File: config.mk
export PLATFORM = ihp-sg13g2
export DESIGN_NAME = cmd_issue_queue
export DESIGN_NICKNAME = d
export VERILOG_FILES = /design/src/rtl/cmd_issue_queue.sv
export SDC_FILE = /design/constraint.sdc
export NUM_CORES = 1
export LEC_CHECK = 0
export BUFFER_PORTS_ARGS = -buffer_cell sg13g2_buf_2
export CAP_MARGIN = 25
export CORE_MARGIN = 30
export CORE_UTILIZATION = 54
export DETAILED_ROUTE_END_ITERATION = 8
export PLACE_DENSITY_LB_ADDON = 0.3
export SLEW_MARGIN = 0
export SYNTH_ARGS = -nofsm -noshare
export SYNTH_HDL_FRONTEND = slang
export SYNTH_SLANG_ARGS = --single-unit
File: constraint.sdc
create_clock -name clk -period 2.3 [get_ports clk]
set_input_delay 0.345 -clock clk [delete_from_list [all_inputs] [get_ports clk]]
set_output_delay 0.345 -clock clk [all_outputs]
set_load 0.005 [all_outputs]
File: src/rtl/cmd_issue_queue.sv
// In-order command issue queue with a write-in-flight scoreboard.
// The head command is held while any address it reads or writes still has a write in flight.
module cmd_issue_queue #(
    parameter int DEPTH = 8,
    parameter int CW    = 12
) (
    input  logic                           clk,
    input  logic                           reset,
    input  logic                           in_valid,
    output logic                           in_ready,
    input  logic [CW-1:0]                  in_cmd,
    output logic                           out_valid,
    input  logic                           out_ready,
    output logic [CW-1:0]                  out_cmd,
    input  logic                           wb_valid,
    input  logic [2:0]                     wb_addr,
    output logic [$clog2(DEPTH+1)-1:0]     count,
    output logic                           stall
);
    localparam int AW   = $clog2(DEPTH);
    localparam int CNTW = $clog2(DEPTH+1);

    // Handshake: a transfer happens on a rising edge where valid && ready;
    // in_ready and out_valid depend only on registered state, never on the peer's inputs.

    logic [CW-1:0]   mem_q [DEPTH];
    logic [AW-1:0]   head_q, head_d;
    logic [AW-1:0]   tail_q, tail_d;
    logic [CNTW-1:0] count_q, count_d;
    logic [7:0]      sb_q, sb_d;

    logic          empty, full, push, pop, hazard;
    logic          is_nop, reads_b;
    logic [CW-1:0] head_cmd;
    logic [2:0]    op, a1, a2, a3;

    assign empty    = (count_q == '0);
    assign full     = (count_q == CNTW'(DEPTH));
    assign head_cmd = mem_q[head_q];
    assign op       = head_cmd[11:9];
    assign a1       = head_cmd[8:6];
    assign a2       = head_cmd[5:3];
    assign a3       = head_cmd[2:0];

    // Ops 101..111 are NOPs; NOT (100) reads only addr1.
    assign is_nop  = op[2] & (op[1] | op[0]);
    assign reads_b = ~op[2];

    always_comb begin
        hazard = 1'b0;
        if (!is_nop) begin
            hazard = sb_q[a1] | (reads_b & sb_q[a2]) | sb_q[a3];
        end
    end

    assign in_ready  = ~full;
    assign out_valid = ~empty & ~hazard;
    assign stall     = ~empty & hazard;
    assign out_cmd   = empty ? '0 : head_cmd;
    assign count     = count_q;

    assign push = in_valid & ~full;
    assign pop  = out_valid & out_ready;

    always_comb begin
        head_d  = head_q;
        tail_d  = tail_q;
        count_d = count_q;
        sb_d    = sb_q;
        if (push) tail_d = tail_q + AW'(1);
        if (pop)  head_d = head_q + AW'(1);
        if (push && !pop)      count_d = count_q + CNTW'(1);
        else if (pop && !push) count_d = count_q - CNTW'(1);
        // Clear first so an issue setting the same bit in this cycle wins.
        if (wb_valid)          sb_d[wb_addr] = 1'b0;
        if (pop && !is_nop)    sb_d[a3]      = 1'b1;
    end

    always_ff @(posedge clk or posedge reset) begin
        if (reset) begin
            head_q  <= '0;
            tail_q  <= '0;
            count_q <= '0;
            sb_q    <= '0;
            for (int i = 0; i < DEPTH; i++) mem_q[i] <= '0;
        end else begin
            head_q  <= head_d;
            tail_q  <= tail_d;
            count_q <= count_d;
            sb_q    <= sb_d;
            if (push) mem_q[tail_q] <= in_cmd;
        end
    end
endmodule

==> results.cfg, run 1 <==
[run_status]
status = finished with violations
violations = max-fanout violations, negative setup slack

[synthesis]
synthCells = 425
yosysWarnings = 1
synth_cell_types = 34
synth_comb_area_leader = multiplexers
yosys.area_share.simple = 0.0696
synth-compound-area-share = 0.0275
synth.avg_cell_area_um2 = 24.7
synth_seq_cells = 114
yosys.area_share.xor_xnor = 0.0125
synthMuxAreaShare = 0.298
syn_nets = 445
ys_seq_area_frac = 0.533
syn-cell-area_um2 = 10500

[detailed_routing]
drt-wirelength-per-cell_um = 34.5
ant_nets = 0
num_vias = 3809
drc = 0
first_pass_iters = 4
drt-total-wl_um = 19500
viasPerCell = 6.73
drt_iter0_drc = 269

[place]
place_hpwl_um = 13600
gp_congestion = 0.495
portBuffers = 38
dp_worst_setup_slack_ns = 0.170
dpl.cell_count = 476

[floorplan]
num_tap_cells = 0
dieArea_um2 = 39700
die_x_um = 199
core_um2 = 18900
fp.dieH_um = 199
ioPinCount = 39
rows = 36
initial_core_util = 0.555

[critical_path]
critPathMaxFanout = 8
worstSetupEndpointType = register
reg2reg_slack_ns = -0.01
critPathKind = register to register
arrival_ns = 2.54
start_kind = register
worst_ep_required_time_ns = 2.53

[pwr]
finalPower_mw = 11.2
p_leak_nw = 516
p_sw_mw = 2.83
p_seq_frac = 0.399
power.density_nw_per_um2 = 897
power_frac_comb = 0.342
p_int_mw = 8.41
clockPowerShare = 0.258
swShare = 0.252
ir_drop_mv = 10.5

[final_layout]
antenna_cells = 0
syn_to_final_growth_pct = 19.6
finalNonFillerCells = 566
nets = 574
layout_common_cells = dfrbpq_1, mux2_1, buf_1, buf_2, buf_8
final_common_cell = dfrbpq_1
fillers = 807
drive_gt1_frac = 0.216

[timing]
fmax_mhz = 433
skew_ns = 0.00964
worstMarginPinSlew_ns = 0.949
fin_crit_ns = 2.31
relSlewSlack = 0.622
period_share = 1.01
setup_viol_count_final = 1
setup_ws_ns = -0.0121
final_hold_viol_count = 0
finalMaxSlewViolations = 0
drv_fanout = 1

[global_routing]
grt_overflow = 0
grt_pass1_wl_um = 28800
grt_use_total = 0.0646
grt_pass1_vias = 3967
grt_max_degree = 17
antenna_found_initial = 0

[run]
cap_violations = 0

[clock_tree]
cts_buffer_depth = 3
cts-root-buf = buf_8
clkTransAtPathRegs_ns = 0.03
h-tree-depth = 5
clk_latency_ns = 0.37
cts_buffers = 49
cts_tree = built
cts_hold_buf = 0
cts_sinks = 114

[hold_path]
hold_class = input pin to register
[per-layer routing]
metal / GRT usage / vias to the layer above / wire (um)
Metal2: 0.152 / 1817 / 10000
Metal3: 0.110 / 80 / 9030
Metal4: 0 / 0 / 446
Metal5: 0 / - / 0
Metal1: - / 1912 / -
[per-stage QoR]
stage	TNS, ns	hold WS [ns]	area [um^2]	util
final	-0.0121	0.220	12500	0.663
after detailed placement	0	0.310	10700	0.564
after global placement	0	0.308	10700	0.564
after global routing	-0.397	0.204	12500	0.663
after CTS	0	0.190	12300	0.651
after floorplan	0	0.289	10500	-
[kinds of logic (layout without fill, tap and decap cells)]
group | Yosys count | count (layout)
compound gates | 31 | 31
xor+xnor | 9 | 9
buf+inv | 46 | 187
flops | 114 | 114
mux | 143 | 143
simple gates | 82 | 82
[final timing paths]
kind,startpoint,end,depth (start not counted)
worst max-delay path,head_q[0]$_DFFE_PP0P_,sb_q[6]$_DFF_PP0_,20
worst max register to register,head_q[0]$_DFFE_PP0P_,sb_q[6]$_DFF_PP0_,20
worst min register to register,mem_q[15]$_DFFE_PP0P_,mem_q[15]$_DFFE_PP0P_,1
max in group asynchronous,reset,sb_q[3]$_DFF_PP0_,5
worst min-delay path,in_cmd[9],mem_q[9]$_DFFE_PP0P_,2
min in group asynchronous,reset,mem_q[94]$_DFFE_PP0P_,3
[synth_stat cells (all sizes together)]
master / number / area [um^2]
mux2: 117 / 2130
dfrbpq: 114 / 5580
buf: 41 / 593
mux4: 26 / 991
nand2: 23 / 167
o21ai: 19 / 172
nor2: 12 / 87.1
a21oi: 10 / 90.7
nor2b: 9 / 85.3
and2: 8 / 74.4
xnor2: 8 / 116
nand2b: 6 / 59.9
or2: 6 / 56.2
inv: 5 / 29.0
nand3: 4 / 36.3
nand4: 4 / 43.5
nor3: 3 / 27.2
or3: 3 / 43.5
nand3b: 2 / 25.4
a221oi: 1 / 14.5
a22oi: 1 / 10.8
and3: 1 / 12.7
nor4: 1 / 10.9
xor2: 1 / 14.5
[final cells by class]
cell class | count | area, um^2 | share of cell area
flip-flops and latches | 114 | 5590 | 0.446
multi-input cells | 265 | 4290 | 0.342
clock buffers | 49 | 1500 | 0.120
repair buffers | 119 | 1040 | 0.0829
clock inverters | 14 | 76.2 | 0.00608
inverters | 5 | 32.7 | 0.00261
[sequential cells by signal (all words and copies together), names as in the netlist]
name and flops:
sb_q 8, head_q 3, count 4, tail_q 3, mem_q 96
[power groups by stage]
stage	sequential (mW)	combinational (mW)	clock, mW
6_report	4.49	3.85	2.90
3_3_place_gp	4.47	3.42	0
3_5_place_dp	4.49	3.48	0
4_1_cts	4.49	3.54	2.91
2_1_floorplan	4.31	2.96	0
5_1_grt	4.56	4.12	3.02
[timing repair]
action                                  in CTS  in global routing
gates resized for setup                      8                 15
setup buffers                                3                 24
endpoints found under the setup margin       2                  2
pin swaps                                    1                  3
[critical path, cell delays in order, from the launching register on]
cell      delay (ns)
dfrbpq_2        0.25
buf_8           0.12
mux4_1          0.25
or3_2           0.19
nand3_1         0.07
and2_2          0.13
buf_1           0.08
buf_1           0.07
buf_1           0.08
buf_1           0.08
buf_1           0.09
buf_1           0.07
buf_1           0.06
buf_1           0.07
buf_1           0.06
buf_1           0.06
buf_1           0.06
buf_1           0.07
buf_1           0.10
nand2_1         0.09
o21ai_1         0.11
Note: power is estimated with default switching activity, not from simulation.
==> run 2, diff against run 1 <==
CAP_MARGIN = not set   (was 25)
CORE_UTILIZATION = 55   (was 54)
CTS_BUF_LIST = sg13g2_buf_4   (was not set)
RECOVER_POWER = 100   (was not set)
==> run 2 against run 1 <==
  * The run ends with max-fanout violations unresolved
  * Total power decreased by 15%
  * Design area decreased by 7.5%
  * Clock skew about the same
  * Flip-flop and latch count unchanged
  * Wire length decreased by 0.86%
  * Via count increased by 1.6%
  * Highest routed layer is now Metal5
==> results.cfg, run 2 (synthesis gave the netlist of run 1 again) <==
[final_layout]
seqCellArea_um2 = 5590
fillers = 887
nets = 557
syn_to_final_growth_pct = 10.6
antenna_cells = 0
drive_gt1_frac = 0.217
multi_input_area_um2 = 4290
final_common_cell = mux2_1
layout_common_cells = mux2_1, dfrbpq_1, buf_1, buf_4, buf_2
largest-register = mem_q
largest_reg_flops = 96

[clock_tree]
clkTransAtPathRegs_ns = 0.04
clk_latency_ns = 0.38
cts_tree = built
h-tree-depth = 5
cts_buffer_depth = 3
cts-root-buf = buf_4
cts_sinks = 114
cts_buffers = 49

[run]
cap_violations = 0

[run_status]
status = finished with violations
violations = max-fanout violations

[critical_path]
path_cells = buf_8 > mux2_1 > mux4_1 > mux2_1 > mux4_1 > buf_1 > buf_1 > buf_1 > buf_1 > buf_1 > a21oi_2 > nand4_1 > buf_2 > mux2_2 > mux2_1
cpPeakStageDelay_ns = 0.27
start_kind = register
critPathKind = register to register
crit_top_cell = buf_1
reg2reg_slack_ns = 0.04
critPathMaxFanout = 7
worst_ep_required_time_ns = 2.56
arrival_ns = 2.52
r2r_cells = 15
worstSetupEndpointType = register
critPathSlowestCell = mux4_1
r2r_end = count[1]$_DFFE_PP0P_
timing.rr.start = head_q[0]$_DFFE_PP0P_

[floorplan]
ioPinCount = 39
die_x_um = 198
fp.dieH_um = 198
initial_core_util = 0.559
core_um2 = 18700
rows = 36
num_tap_cells = 0
dieArea_um2 = 39200

[detailed_routing]
drt-total-wl_um = 19300
num_vias = 3870
drt_iter0_drc = 209
drc = 0
ant_nets = 0
viasPerCell = 7.05
first_pass_iters = 4
drt-wirelength-per-cell_um = 35.2

[timing]
final_hold_viol_count = 0
finalMaxSlewViolations = 0
skew_ns = 0.00989
fmax_mhz = 443
grt_setup_unrepaired = yes
relSlewSlack = 0.743
worstMarginPinSlew_ns = 0.644
fin_crit_ns = 2.26
period_share = 0.981
setup_viol_count_final = 0
drv_fanout = 1
hold_ws_ns = 0.214

[global_routing]
grt_use_total = 0.0658
grt_max_degree = 17
grt_pass1_wl_um = 29300
grt_pass1_vias = 4148
antenna_found_initial = 0
grt_overflow = 0

[hold_path]
holdPathStages = 2
hold_path_end = mem_q[64]$_DFFE_PP0P_
hold_path_startpoint = in_cmd[4]
hold_class = input pin to register

[pwr]
ir_drop_mv = 11.1
finalPower_mw = 9.56
power.density_nw_per_um2 = 825
p_leak_nw = 529

[place]
gp_congestion = 0.528
place_hpwl_um = 13800
portBuffers = 38
run 2: cell types whose count changed in the layout (fill, tap and decap cells not counted), sizes merged:
cell / before / now
buf: 168 / 151
run 2: worst max-delay path, delay by kind of cell (launching register included):
kind                   cells  cell delay (ns)
flip-flops                 1             0.23
buffers and inverters      7             0.63
AND/OR/NAND/NOR            1             0.16
multiplexers               6             1.06
AO/OA/AOI/OAI              1             0.06
run 2: worst max path at each step:
stage	from	endpoint	slack [ns]	depth (start not counted)
after floorplan	head_q[0]$_DFFE_PP0P_	count[2]$_DFFE_PP0P_	0.54	12
after global placement	head_q[0]$_DFFE_PP0P_	count[1]$_DFFE_PP0P_	0.25	10
after detailed placement	head_q[0]$_DFFE_PP0P_	count[1]$_DFFE_PP0P_	0.18	10
after CTS	head_q[0]$_DFFE_PP0P_	stall	0.001	9
after global routing	head_q[0]$_DFFE_PP0P_	stall	-0.09	9
final	head_q[0]$_DFFE_PP0P_	count[1]$_DFFE_PP0P_	0.04	15
run 2: repair_timing:
action	in CTS	in global routing
hold buffers	0	0
hold endpoints to repair	0	0
setup endpoints to repair	2	2
resized for setup	10	11
pin swaps	1	6
setup buffers	4	8
run 2: power breakdown:
part	switching, mW	internal (mW)	total [mW]
logic	1.54	2.18	3.72
registers	0.410	4.06	4.47
clock network	0.580	0.793	1.37
run 2: routing by layer:
layer,GRT usage,wire length [um]
Metal2,0.152,9440
Metal3,0.112,9270
Metal4,0.00429,618
Metal5,0,6
run 2: stage by stage:
stage | setup TNS, ns | instances | utilization | worst slack (ns) | area (um^2)
2_1_floorplan | 0 | 425 | - | 0.535 | 10500
6_report | 0 | 549 | 0.618 | 0.0438 | 11600
4_1_cts | 0 | 541 | 0.613 | 0.000963 | 11500
5_1_grt | -0.547 | 549 | 0.618 | -0.0915 | 11600
3_3_place_gp | 0 | 474 | 0.568 | 0.253 | 10600
3_5_place_dp | 0 | 474 | 0.568 | 0.182 | 10600
run 2: area by class of cell:
cell class                 count  share of cell area
sequential                   114               0.483
multi-input combinational    265               0.371
clock buffer                  49              0.0614
inverter                       5             0.00266
clock inverter                14             0.00658
timing repair buffer         102              0.0761
==> run 3, diff against run 2 <==
CORE_ASPECT_RATIO = 2   (was not set)
clock period = 2.36 ns   (was 2.3 ns; I/O delays follow)
==> run 3 against run 2 <==
  * Utilization is 0.20 points higher
  * The run still ends with max-fanout violations unresolved
  * Critical path type is now register to output port
  * Wire length is 0.81% lower
  * Highest routed layer unchanged
  * Clock power is 4% lower
==> results.cfg, run 3 (synthesis gave the netlist of run 1 again) <==
[timing]
hold_ws_ns = 0.225
fin_crit_ns = 2.25
grt_setup_unrepaired = yes
fin_setup_tns_ns = 0
fmax_mhz = 445
relSlewSlack = 0.737
period_share = 0.953
final_hold_viol_count = 0
worstMarginPinSlew_ns = 0.659
drv_fanout = 1
finalMaxSlewViolations = 0
setup_viol_count_final = 0
skew_ns = 0.0125

[critical_path]
arrival_ns = 1.89
worst_ep_required_time_ns = 2.01
worstSetupEndpointType = output port
critPathMaxFanout = 8
critPathKind = register to output port
start_kind = register

[hold_path]
hold_class = input pin to register

[floorplan]
fp.dieH_um = 255
num_tap_cells = 0
rows = 51
dieArea_um2 = 40200
ioPinCount = 39
die_x_um = 158
core_um2 = 18700
initial_core_util = 0.560

[final_layout]
layout_common_cells = mux2_1, dfrbpq_1, buf_1, buf_4, buf_2
syn_to_final_growth_pct = 10.6
nets = 558
antenna_cells = 0
utilization = 0.620
largest_reg_flops = 96
drive_gt1_frac = 0.198
largest-register = mem_q

[clock_tree]
cts_hold_buf = 0
cts_sinks = 114
h-tree-depth = 5
clkTransAtPathRegs_ns = 0.04
cts_buffer_depth = 3
cts_buffers = 49
cts-root-buf = buf_4
cts_tree = built
clk_latency_ns = 0.38

[place]
gp_congestion = 0.506
place_hpwl_um = 14000
portBuffers = 38

[run]
cap_violations = 0

[detailed_routing]
dr_wl_metal4_um = 992
route.metal3.wl_um = 7800
drt_iter0_drc = 207
num_vias = 3776
drc = 0
drt-wirelength-per-cell_um = 34.9
viasPerCell = 6.87
ant_nets = 0
first_pass_iters = 4
drt-total-wl_um = 19200
metal2_length_um = 10400

[pwr]
p_leak_nw = 522
ir_drop_mv = 5.43
finalPower_mw = 9.27
power.density_nw_per_um2 = 800

[global_routing]
grt_pass1_wl_um = 29100
grt_overflow = 0
grt_use_total = 0.0661
grt_max_degree = 17
antenna_found_initial = 0
grt_pass1_vias = 4052

[run_status]
status = finished with violations
violations = max-fanout violations
==> run 3: cell types whose count changed in the layout (fill, tap and decap cells not counted), sizes merged <==
| cell | change |
|---|---|
| buf | +1 |
==> run 3: worst paths after layout <==
kind,from,endpoint,slack [ns],depth (start not counted)
setup / recovery,head_q[0]$_DFFE_PP0P_,stall,0.11,8
hold / removal,in_cmd[7],mem_q[7]$_DFFE_PP0P_,0.22,2
setup reg to reg,head_q[1]$_DFFE_PP0P_,count[1]$_DFFE_PP0P_,0.34,10
hold reg to reg,mem_q[87]$_DFFE_PP0P_,mem_q[87]$_DFFE_PP0P_,0.32,1
max in group asynchronous,reset,mem_q[34]$_DFFE_PP0P_,1.32,5
min in group asynchronous,reset,mem_q[68]$_DFFE_PP0P_,0.30,2
==> run 3: critical path, stage by stage (launching register included) <==
cell	delay (ns)
dfrbpq_2	0.26
mux2_1	0.21
mux4_1	0.30
mux2_1	0.16
mux4_1	0.23
nand2_1	0.05
nand4_1	0.14
nor2b_1	0.11
buf_2	0.09
==> run 3: report_power, final <==
| part | internal (mW) | total, mW | switching [mW] |
|---|---|---|---|
| clock | 0.772 | 1.31 | 0.541 |
| sequential | 3.95 | 4.38 | 0.423 |
| combinational | 2.13 | 3.58 | 1.45 |
==> run 3: layer usage <==
metal,track usage,vias up,share of wire
Metal4,0.00836,4,0.052
Metal2,0.166,1794,0.54
Metal3,0.0976,100,0.41
Metal5,0,-,0.00052
Metal1,-,1878,-
==> run 3: through the flow <==
stage	instance area, um^2	cells	setup WS (ns)
global placement	10700	473	0.217
detailed placement	10700	473	0.199
global route	11600	550	-0.0145
floorplan	10500	425	0.595
CTS	11500	538	0.00772
finish	11600	550	0.111
==> run 3: what timing repair did <==
action	CTS	global route
setup buffers	2	12
endpoints found under the setup margin	2	2
gates resized for setup	3	11
pin swaps	0	3
==> run 3: area by class of cell <==
type / instances / area (um^2)
Clock inverter: 14 / 76.2
Timing Repair Buffer: 103 / 905
Inverter: 5 / 29.0
Fill cell: 899 / 7100
Sequential cell: 114 / 5590
Multi-Input combinational cell: 265 / 4280
Clock buffer: 49 / 711
